[config.mk]
export PLATFORM = asap7
export DESIGN_NAME = ni_param
export DESIGN_NICKNAME = d
export VERILOG_FILES = /design/src/rtl/ni_param.sv
export SDC_FILE = /design/constraint.sdc
export NUM_CORES = 1
export LEC_CHECK = 0
export BUFFER_PORTS_ARGS = -buffer_cell BUFx2_ASAP7_75t_R
export CELL_PAD_IN_SITES_DETAIL_PLACEMENT = 1
export CELL_PAD_IN_SITES_GLOBAL_PLACEMENT = 1
export CORE_MARGIN = 0.5
export CORE_UTILIZATION = 44
export CORNER = BC
export CTS_CLUSTER_SIZE = 40
export DETAILED_ROUTE_END_ITERATION = 8
export PLACE_DENSITY_LB_ADDON = 0.1
export SLEW_MARGIN = 20
export SYNTH_ARGS = -nofsm -noshare
export SYNTH_HDL_FRONTEND = slang
export SYNTH_SLANG_ARGS = --single-unit
[constraint.sdc]
# times in ps, capacitances in fF
create_clock -name clk -period 290 [get_ports clk]
set_input_delay 58 -clock clk [delete_from_list [all_inputs] [get_ports clk]]
set_output_delay 58 -clock clk [all_outputs]
set_load 1 [all_outputs]
[src/rtl/ni_param.sv]
// ni_param: GPU <-> leaf-router network interface with address rewrite, filtering, drop counters and loopback
module ni_param #(
   parameter int GPU_ID      = 18,
   parameter int NUM_GPUS    = 32,
   parameter int DATA_W      = 16,
   parameter int HEADER_W    = 6,
   parameter int ADDR_OFFSET = 3,
   parameter int FIFO_DEPTH  = 8,
   parameter int CNT_W       = 8,
   parameter int LOOPBACK    = 1
) (
   input  logic              clk,
   input  logic              reset_n,
   input  logic [DATA_W-1:0] gpu_data_in,
   input  logic              gpu_valid_in,
   output logic              gpu_ready_out,
   output logic [DATA_W-1:0] gpu_data_out,
   output logic              gpu_valid_out,
   input  logic              gpu_ready_in,
   output logic [DATA_W-1:0] router_data_out,
   output logic              router_valid_out,
   input  logic              router_ready_in,
   input  logic [DATA_W-1:0] router_data_in,
   input  logic              router_valid_in,
   output logic              router_ready_out,
   output logic [CNT_W-1:0]  drop_baddest_cnt,
   output logic [CNT_W-1:0]  drop_misroute_cnt
);
   localparam int AW = $clog2(FIFO_DEPTH);
   localparam int PW = DATA_W - HEADER_W;
   localparam logic [HEADER_W-1:0] OWN_ADDR = HEADER_W'(GPU_ID + ADDR_OFFSET);
   localparam logic [HEADER_W-1:0] OWN_ID = HEADER_W'(GPU_ID);

   logic              rdy_en;
   logic [DATA_W-1:0] tx_mem [FIFO_DEPTH];
   logic [DATA_W-1:0] rx_mem [FIFO_DEPTH];
   logic [AW-1:0]     tx_wp, tx_rp, rx_wp, rx_rp;
   logic [AW:0]       tx_cnt, rx_cnt;
   logic [HEADER_W-1:0] dest;
   logic [DATA_W-1:0] tx_wdata, rx_wdata, tx_head, rx_head;
   logic              dest_ok, tx_full, tx_empty, rx_full, rx_empty;
   logic              tx_wr, tx_rd, rx_wr, rx_rd, bad_drop, mis_drop;
   logic              head_self, rx_match, rx_acc, to_router, to_loop;

   // handshake qualifiers, header rewrite/restore and loopback arbitration (router write wins)
   always_comb begin
      tx_full          = tx_cnt[AW];
      tx_empty         = tx_cnt == '0;
      rx_full          = rx_cnt[AW];
      rx_empty         = rx_cnt == '0;
      gpu_ready_out    = rdy_en && !tx_full;
      router_ready_out = rdy_en && !rx_full;
      dest             = gpu_data_in[DATA_W-1 -: HEADER_W];
      dest_ok          = dest != '0 && 32'(dest) <= 32'(NUM_GPUS);
      tx_wdata         = {HEADER_W'(32'(dest) + 32'(ADDR_OFFSET)), gpu_data_in[PW-1:0]};
      tx_wr            = gpu_valid_in && gpu_ready_out && dest_ok;
      bad_drop         = gpu_valid_in && gpu_ready_out && !dest_ok;
      tx_head          = tx_mem[tx_rp];
      rx_head          = rx_mem[rx_rp];
      head_self        = LOOPBACK != 0 && tx_head[DATA_W-1 -: HEADER_W] == OWN_ADDR;
      rx_match         = router_data_in[DATA_W-1 -: HEADER_W] == OWN_ADDR;
      rx_acc           = router_valid_in && router_ready_out && rx_match;
      mis_drop         = router_valid_in && router_ready_out && !rx_match;
      to_router        = !tx_empty && !head_self && (!router_valid_out || router_ready_in);
      to_loop          = !tx_empty && head_self && !rx_full && !rx_acc;
      tx_rd            = to_router || to_loop;
      rx_wr            = rx_acc || to_loop;
      rx_wdata         = {OWN_ID, rx_acc ? router_data_in[PW-1:0] : tx_head[PW-1:0]};
      rx_rd            = !rx_empty && (!gpu_valid_out || gpu_ready_in);
   end

   // ready outputs stay low through reset and rise on the first clock after release
   always_ff @(posedge clk or negedge reset_n)
      if (!reset_n) rdy_en <= 1'b0;
      else rdy_en <= 1'b1;

   // FIFO storage needs no reset; occupancy is tracked by the pointers and counts
   always_ff @(posedge clk) begin
      if (tx_wr) tx_mem[tx_wp] <= tx_wdata;
      if (rx_wr) rx_mem[rx_wp] <= rx_wdata;
   end

   // FIFO pointers and counts; a simultaneous read and write keeps the count
   always_ff @(posedge clk or negedge reset_n)
      if (!reset_n) begin
         tx_wp  <= '0;
         tx_rp  <= '0;
         tx_cnt <= '0;
         rx_wp  <= '0;
         rx_rp  <= '0;
         rx_cnt <= '0;
      end else begin
         if (tx_wr) tx_wp <= tx_wp + 1'b1;
         if (tx_rd) tx_rp <= tx_rp + 1'b1;
         if (rx_wr) rx_wp <= rx_wp + 1'b1;
         if (rx_rd) rx_rp <= rx_rp + 1'b1;
         tx_cnt <= tx_cnt + (AW+1)'(tx_wr) - (AW+1)'(tx_rd);
         rx_cnt <= rx_cnt + (AW+1)'(rx_wr) - (AW+1)'(rx_rd);
      end

   // output registers load the FIFO head when empty or being accepted, otherwise hold
   always_ff @(posedge clk or negedge reset_n)
      if (!reset_n) begin
         router_valid_out <= 1'b0;
         router_data_out  <= '0;
         gpu_valid_out    <= 1'b0;
         gpu_data_out     <= '0;
      end else begin
         if (to_router) begin
            router_valid_out <= 1'b1;
            router_data_out  <= tx_head;
         end else if (router_ready_in) router_valid_out <= 1'b0;
         if (rx_rd) begin
            gpu_valid_out <= 1'b1;
            gpu_data_out  <= rx_head;
         end else if (gpu_ready_in) gpu_valid_out <= 1'b0;
      end

   // saturating drop counters, independent so both can count in one cycle
   always_ff @(posedge clk or negedge reset_n)
      if (!reset_n) begin
         drop_baddest_cnt  <= '0;
         drop_misroute_cnt <= '0;
      end else begin
         if (bad_drop && drop_baddest_cnt != '1) drop_baddest_cnt <= drop_baddest_cnt + 1'b1;
         if (mis_drop && drop_misroute_cnt != '1) drop_misroute_cnt <= drop_misroute_cnt + 1'b1;
      end
endmodule
==> results of run 1 <==
## layout make-up
cell class | instances | area, sq um | area share
multi-input cells | 919 | 93.2 | 0.425
well taps | 154 | 4.49 | 0.0205
clock buffers | 55 | 7.51 | 0.0342
inverters | 151 | 6.66 | 0.0304
flip-flops and latches | 274 | 85.7 | 0.390
repair buffers | 197 | 18.4 | 0.0839
clock inverters | 6 | 0.350 | 0.00159
tie cells | 71 | 3.11 | 0.0142
## stage by stage
stage / area, sq um / hold slack (ps) / setup TNS (ps) / setup slack (ps) / power (mW)
after detailed placement: 209 / 36.3 / -286 / -15.1 / 6.29
after CTS: 218 / 3.59 / -448 / -16.7 / 7.45
after floorplan: 198 / 35.2 / -27.3 / -23.5 / 5.64
final: 219 / 6.93 / -398 / -20.9 / 7.47
after global placement: 209 / 36.0 / -135 / -12.3 / 6.26
after global routing: 219 / 2.64 / -856 / -27.8 / 7.73
## worst max-delay path, stage by stage (launching register included)
cell	delay, ps
DFFASRHQNx1	47
BUFx6f	19
BUFx12f	13
AND2x2	14
AO21x1	11
OA22x2	19
NAND2x2	7
OR4x1	33
OAI21x1	16
XNOR2x2	28
OR2x2	18
FAx1	17
XNOR2x2	28
XNOR2x2	20
## flip-flops by register name (all words and copies together), names as in the netlist
name	cells
rx_cnt	4
drop_baddest_cnt	8
router_data_out	16
rx_rp	3
tx_rp	3
tx_mem	128
drop_misroute_cnt	8
gpu_data_out	11
rdy_en	1
tx_wp	3
rx_mem	80
gpu_valid_out	1
tx_cnt	4
router_valid_out	1
rx_wp	3
## cell families (layout without fill, tap and decap cells)
group                      after synthesis  count (layout)  synth area share
xor gates and xnor gates                34              34            0.0281
buffers and inverters                  265             409            0.0808
AOI/OAI and AO/OA                      401             401             0.220
other                                    2              71          0.000450
DFF                                    274             274             0.441
and+or+nand+nor                        482             482             0.228
adders and majority gates                2               2           0.00210
## power by group
group	internal (mW)	leakage, nW	total (mW)	switching [mW]
clock network	0.627	6.31	1.15	0.525
registers	2.32	36.6	2.72	0.397
logic	1.92	99.5	3.60	1.68
total	4.87	142	7.47	2.60
## layer usage
metal | part of all wire | vias up | global-route usage | wire, um
M1 | - | 5215 | - | -
M2 | 0.42 | 7559 | 0.251 | 1780
M3 | 0.51 | 446 | 0.224 | 2160
M4 | 0.050 | 116 | 0.0216 | 213
M5 | 0.028 | 2 | 0.0232 | 121
M6 | 0 | 0 | 0 | 0
M7 | 0 | - | 0 | 0
## worst max-delay path by stage
| stage | start | end | slack [ps] | cells past startpoint |
|---|---|---|---|---|
| floorplan | tx_rp[0]$_DFFE_PN0P_ | rx_cnt[2]$_DFF_PN0_ | -24 | 13 |
| global placement | tx_rp[0]$_DFFE_PN0P_ | tx_cnt[2]$_DFF_PN0_ | -12 | 12 |
| detailed placement | tx_rp[0]$_DFFE_PN0P_ | tx_cnt[2]$_DFF_PN0_ | -15 | 12 |
| CTS | tx_rp[0]$_DFFE_PN0P_ | tx_cnt[2]$_DFF_PN0_ | -17 | 13 |
| global route | tx_rp[0]$_DFFE_PN0P_ | rx_cnt[2]$_DFF_PN0_ | -28 | 13 |
| finish | tx_rp[0]$_DFFE_PN0P_ | rx_cnt[2]$_DFF_PN0_ | -21 | 13 |
## repair_timing
item | in CTS | in global routing
cloned | 4 | 3
gates resized for setup | 11 | 25
endpoints found under the setup margin | 33 | 88
hold endpoints to repair | 9 | 0
pin swaps | 6 | 16
setup buffers | 5 | 4
hold buffers | 5 | 0
## placed cells by master (no fill, tap or decap), drive strengths merged
cell       count
OA21         142
AND2          60
DFFHQN       208
DFFASRHQN     66
AO21          82
BUF          252
OAI22          1
NAND3          2
NOR2          25
OR2           17
AND5           2
XOR2           6
NOR3           1
OR5            4
OA22          11
AND3          28
OR4           30
TIEHI         67
AOI211         1
AND4          64
XNOR2         28
AOI21         71
NAND2        199
FA             2
OA211         76
OR3           50
OAI21         17
TIELO          4
INV          157
==> results.toml, run 1 <==
[timing]
slew_violations = 0
period_share = 1.07
hold_viol = 0
final.setup.worst_slack_ps = -20.9
grt_setup_unrepaired = "yes"
fmax_ghz = 3.22
setup_viol = 69
tightest_slew_ps = 105
skew_ps = 4.29
period_needed_ps = 311
max_slew_margin = 0.672

[worst_hold_path]
hold_class = "primary input to asynchronous set/reset pin"

[setup_path]
worstSetupPathType = "flip-flop to flip-flop"
r2r-start = "tx_rp[0]$_DFFE_PN0P_"
arrival_ps = 368
path_max_fanout = 6
reg2reg_slack_ps = -21
crit_path_start_kind = "flip-flop"
critPathCaptureType = "flip-flop"
regToRegEndpoint = "rx_cnt[2]$_DFF_PN0_"
crit_required_ps = 347
rr_worst_depth = 13

[finish]
fin_util = 0.504
drive_gt1_frac = 0.361
antenna_cells = 0
finalNonFillerCells = 1827
nets = 1689
areaGrowthSynthToFinish_pct = 13.0
fillCellCount = 2866

[route]
drc = 0
drtAntennaViolNets = 0
drt-total-wl_um = 4270
vias = 13338
via_per_inst = 7.30
drtIter0Drc = 217
drt-wirelength-per-cell_um = 2.34
first_pass_iters = 4

[floorplan]
num_rows = 77
io_pins = 90
dieHeight_um = 22.0
die_w_um = 22.0
die_area_sq_um = 484
start_util = 0.446
core_area_sq_um = 436

[synthesis]
yosysMostFrequentCell = "DFFHQNx1"
ys_top_cells_by_count = "DFFHQNx1 (208), NAND2x1 (196), INVx1 (150)"
synth.distinct_cells = 35
ys.flop_type = "DFFHQNx1"
ys_top_cells_by_area = "DFFHQNx1 (31%), DFFASRHQNx1 (13%), NAND2x1 (8.8%)"
synth.largest_area_cell = "DFFHQNx1"
netlist.area_leader.share = 0.312
ys_warn_count = 2
seq_area_frac_synth = 0.441
syn_area_per_cell_sq_um = 0.133
syn-cell-area_sq_um = 194
syn_inst = 1460
async_reset_ff_frac = 0.241
synth-seq-cells = 274

[power]
power_density_mw_per_mm2 = 34000
peakVddDrop_uv = 7650
p_leak_nw = 142

[cts]
path_clk_slew_ps = 12
cts.sinks = 274
cts_buffers = 35
clock_latency_ps = 73
clockRootBuffer = "BUFx4"
htreeDepth = 2
cts_buffer_depth = 3
cts_tree = "built"

[global_routing]
grt_pass1_wl_um = 6600
grt_use_total = 0.107
grt_max_degree = 65
grt_overflow = 0
first_global_vias = 12502

[placed_design]
placed_cells = 1746
port_buffers = 85
place_congestion = 0.556
detailed_place_hpwl_um = 2960

[flow_run]
maxCapViolations = 0

[status]
violations = "setup timing"
status = "finished with violations"
Power figures use the tool's default switching activity.
==> inputs of run 2 (changes only) <==
--- a/config.mk
+++ b/config.mk
@@ -13,6 +13,7 @@
 export CORNER = BC
 export CTS_CLUSTER_SIZE = 40
 export DETAILED_ROUTE_END_ITERATION = 8
+export MAX_ROUTING_LAYER = M5
 export PLACE_DENSITY_LB_ADDON = 0.1
 export SLEW_MARGIN = 20
 export SYNTH_ARGS = -nofsm -noshare
==> run 2 against run 1 <==
Net effect:
- the flow still finishes with violations (setup timing)
- routed wire length rose by 0.35%
- sequential share of layout area down 0.25 points
- first-iteration DRC count up 19%
- critical path depth unchanged
- via count is 0.64% lower
- critical endpoint is now tx_cnt[2]$_DFF_PN0_
- sequential cell count unchanged
==> results.toml, run 2 (synthesized netlist as in run 1, its figures left out) <==
[finish]
fin_util = 0.507
areaGrowthSynthToFinish_pct = 13.7
fillCellCount = 2918
antenna_cells = 0
drive_gt1_frac = 0.363
nets = 1692
regMostFlops = "tx_mem"
largestRegisters = "tx_mem (128), rx_mem (80), router_data_out (16)"
final_cell_mix = "DFFHQNx1 (208), NAND2x1 (196), INVx1 (149)"
finalNonFillerCells = 1830
layout_commonest_cell = "DFFHQNx1"
largest_reg_flops = 128

[route]
drtIter0Drc = 258
vias = 13252
first_pass_iters = 4
drtAntennaViolNets = 0
drt-wirelength-per-cell_um = 2.34
via_per_inst = 7.24
drt-total-wl_um = 4290
drc = 0

[global_routing]
grt_max_degree = 65
grt_overflow = 0
first_global_vias = 12635
grt_pass1_wl_um = 6680
grt_use_total = 0.140

[setup_path]
arrival_ps = 367
worstSetupPathType = "flip-flop to flip-flop"
reg2reg_slack_ps = -20
critPathCaptureType = "flip-flop"
path_max_fanout = 6
crit_required_ps = 347
crit_path_start_kind = "flip-flop"

[floorplan]
num_rows = 77
core_area_sq_um = 436
start_util = 0.446
io_pins = 90
die_w_um = 22.0
die_area_sq_um = 484
dieHeight_um = 22.0

[power]
power.total_mw = 7.59
power_density_mw_per_mm2 = 34400
p_leak_nw = 143
peakVddDrop_uv = 7930

[timing]
slew_violations = 0
hold_viol = 0
setup_viol = 56
max_slew_margin = 0.662
period_needed_ps = 310
grt_setup_unrepaired = "yes"
skew_ps = 4.49
final.setup.worst_slack_ps = -20.3
period_share = 1.07
tightest_slew_ps = 108
hold_ws_ps = 7.70
fmax_ghz = 3.22

[placed_design]
port_buffers = 85
place_congestion = 0.601
detailed_place_hpwl_um = 2980
placed_cells = 1748

[cts]
cts.sinks = 274
cts_buffer_depth = 3
clock_latency_ps = 73
path_clk_slew_ps = 11
clockRootBuffer = "BUFx4"
cts_buffers = 35
cts_tree = "built"
htreeDepth = 2

[status]
status = "finished with violations"
violations = "setup timing"

[worst_hold_path]
hold_class = "primary input to asynchronous set/reset pin"

[flow_run]
maxCapViolations = 0
## run 2: worst max-delay path, stage by stage, from the launching register on
cell         delay, ps
DFFASRHQNx1         47
BUFx6f              19
BUFx6f              14
AND2x2              14
AO21x1              11
OA22x2              17
NAND2x1              8
OR4x1               34
BUFx6f              18
OR3x1               27
AND3x1              15
OR3x1               25
FAx1                20
XNOR2x2             24
## run 2: cell type report
cell class	count	area [sq um]	area share
Tie cell	71	3.11	0.0141
Clock buffer	61	8.81	0.0399
Tap cell	154	4.49	0.0203
Multi-Input combinational cell	919	93.2	0.422
Sequential cell	274	85.7	0.388
Inverter	151	6.68	0.0302
Timing Repair Buffer	200	18.9	0.0856
## run 2: worst paths after layout
path	cells past startpoint	end	from
setup / recovery	13	tx_cnt[2]$_DFF_PN0_	tx_rp[0]$_DFFE_PN0P_
max in group asynchronous	3	rx_cnt[2]$_DFF_PN0_	reset_n
hold / removal	2	router_data_out[2]$_DFFE_PN0P_	reset_n
hold reg to reg	1	rx_mem[3][9]$_DFFE_PP_	rx_mem[3][9]$_DFFE_PP_
setup reg to reg	13	tx_cnt[2]$_DFF_PN0_	tx_rp[0]$_DFFE_PN0P_
min in group clk	2	tx_mem[1][0]$_DFFE_PP_	gpu_data_in[0]
## run 2: stage by stage
step,setup TNS (ps),cell area (sq um),worst slack [ps]
6_report,-497,221,-20.3
5_1_grt,-973,221,-26.3
4_1_cts,-200,219,-17.5
3_5_place_dp,-470,209,-16.4
3_3_place_gp,-329,209,-12.0
2_1_floorplan,-27.3,198,-23.5
## run 2: routing by layer
layer	track usage	routed length, um	share of wire
M2	0.248	1800	0.42
M5	0.0258	118	0.028
M6	-	0	0
M3	0.231	2190	0.51
M4	0.0175	184	0.043
M7	-	0	0
## run 2: what timing repair did
| action | 4_1_cts | 5_1_grt |
|---|---|---|
| gates resized for setup | 10 | 28 |
| pin swaps | 5 | 15 |
| hold endpoints to repair | 8 | 0 |
| setup buffers | 6 | 2 |
| endpoints found under the setup margin | 54 | 92 |
| hold buffers | 5 | 0 |
| gates cloned | 3 | 5 |
## run 2: power breakdown
group	total [mW]	switching [mW]	internal, mW
Sequential	2.72	0.396	2.32
Clock	1.26	0.521	0.744
Combinational	3.60	1.68	1.93
Total	7.59	2.59	4.99
==> inputs of run 3 (changes only) <==
==> constraint.sdc (replaced) <==
# times in ps, capacitances in fF
create_clock -name clk -period 290 [get_ports clk]
set_input_delay 14.5 -clock clk [delete_from_list [all_inputs] [get_ports clk]]
set_output_delay 14.5 -clock clk [all_outputs]
set_load 1 [all_outputs]
==> run 3 against run 2 <==
Net effect:
- largest power group unchanged
- critical path depth down 1
- combinational power is essentially flat
- utilization up 0.58 points
- register-to-register slack gained 4 ps
- the flow still finishes with violations (setup timing)
- via count up 1.4%
- worst setup slack gained 3.6 ps
- sequential power about the same
- total power fell by 1.4%
- clock-buffer cell count decreased by 4
==> results.toml, run 3 (synthesized netlist as in run 1, its figures left out) <==
[setup_path]
crit_required_ps = 345
reg2reg_slack_ps = -17
critPathSlowestCell = "DFFASRHQNx1"
cp.buffers_inverters = 2
crit_path_start_kind = "flip-flop"
arrival_ps = 362
path_cells = "BUFx5, AND2x2, AO21x1, OA22x2, NAND2x1, OR4x1, BUFx3, OA21x2, AND2x2, FAx1, XNOR2x2, XNOR2x2"
path_max_fanout = 21
max_stage_delay_ps = 43
worstSetupPathType = "flip-flop to flip-flop"
critical_path.top_delay_family = "simple AND/OR/NAND/NOR gates"
critPathCaptureType = "flip-flop"

[power]
peakVddDrop_uv = 11600
power_density_mw_per_mm2 = 33500
p_leak_nw = 143

[finish]
largest_reg_flops = 128
layout_commonest_cell = "DFFHQNx1"
areaGrowthSynthToFinish_pct = 15.0
drive_gt1_frac = 0.385
fin_util = 0.513
regMostFlops = "tx_mem"
antenna_cells = 0
largestRegisters = "tx_mem (128), rx_mem (80), router_data_out (16)"
final_area_sq_um = 223
final_cell_mix = "DFFHQNx1 (208), NAND2x1 (196), BUFx2 (187)"
finalNonFillerCells = 1891
nets = 1756

[placed_design]
placed_cells = 1738
detailed_place_hpwl_um = 2940
place_congestion = 0.585
port_buffers = 85
post_dp_cell_area_sq_um = 208

[cts]
cts_buffer_depth = 3
cts_buffers = 35
clock_latency_ps = 73
cts_tree = "built"
cts.sinks = 274
clockRootBuffer = "BUFx4"
htreeDepth = 2
path_clk_slew_ps = 12

[timing]
period_needed_ps = 307
hold_viol = 0
tightest_slew_ps = 183
final.setup.worst_slack_ps = -16.6
grt_setup_unrepaired = "yes"
max_slew_margin = 0.429
skew_ps = 5.89
setup_viol = 47
fmax_ghz = 3.26
period_share = 1.06
slew_violations = 0

[global_routing]
grt_pass1_wl_um = 6800
grt_use_total = 0.142
grt_overflow = 0
first_global_vias = 13019
grt_max_degree = 65

[route]
drc = 0
vias = 13434
via_per_inst = 7.10
drtIter0Drc = 235
drtAntennaViolNets = 0
drt-total-wl_um = 4320
drt-wirelength-per-cell_um = 2.28
first_pass_iters = 4

[status]
violations = "setup timing"
status = "finished with violations"

[floorplan]
num_rows = 77
core_area_sq_um = 436
die_w_um = 22.0
dieHeight_um = 22.0
start_util = 0.446
io_pins = 90
die_area_sq_um = 484

[flow_run]
maxCapViolations = 0

[worst_hold_path]
hold_class = "primary input to flip-flop"
## run 3: cell type report
type                            count  area (sq um)
Timing Repair Buffer              264          22.2
Clock buffer                       57          8.22
Multi-Input combinational cell    919          92.9
Tie cell                           71          3.11
Sequential cell                   274          85.7
Tap cell                          154          4.49
Fill cell                        2965           212
Clock inverter                      1        0.0437
Inverter                          151          6.66
## run 3: metrics by stage
step           power [mW]  setup slack [ps]  setup TNS (ps)  hold WS (ps)
6_report             7.48             -16.6            -271          5.76
3_5_place_dp         6.24             -10.5            -107          24.4
5_1_grt              7.75             -23.8            -765          1.18
3_3_place_gp         6.22             -7.98           -47.0          24.0
4_1_cts              7.52             -13.6            -110         0.330
2_1_floorplan        5.64             -23.5           -27.3         -2.40
## run 3: worst min-delay path: cells and delay by family
family / cells / cell delay, ps
compound gates: 1 / 18
buf+inv: 4 / 55
## run 3: final timing paths
path / start / endpoint / depth (start not counted)
worst max-delay path: tx_rp[0]$_DFFE_PN0P_ / rx_cnt[2]$_DFF_PN0_ / 12
worst min-delay path: gpu_data_in[2] / tx_mem[5][2]$_DFFE_PP_ / 5
worst max register to register: tx_rp[0]$_DFFE_PN0P_ / rx_cnt[2]$_DFF_PN0_ / 12
max in group asynchronous: reset_n / tx_wp[0]$_DFFE_PN0P_ / 6
worst min register to register: rx_mem[7][0]$_DFFE_PP_ / rx_mem[7][0]$_DFFE_PP_ / 1
min in group asynchronous: reset_n / router_data_out[2]$_DFFE_PN0P_ / 7
## run 3: timing repair
item	CTS	global route
cloned	3	0
resized for setup	17	2
endpoints found under the setup margin	34	87
setup buffers	3	0
hold buffers	88	1
hold endpoints to repair	232	1
pin swaps	8	0
## run 3: per-layer routing
| layer | global-route usage | part of all wire | routed length [um] |
|---|---|---|---|
| M5 | 0.0241 | 0.028 | 120 |
| M6 | - | 0 | 0 |
| M4 | 0.0184 | 0.046 | 199 |
| M3 | 0.234 | 0.50 | 2180 |
| M2 | 0.255 | 0.42 | 1820 |
| M7 | - | 0 | 0 |
## run 3: power by group
part           internal, mW  total, mW  switching, mW
combinational          1.89       3.57           1.68
clock                 0.695       1.21          0.513
sequential             2.32       2.71          0.386
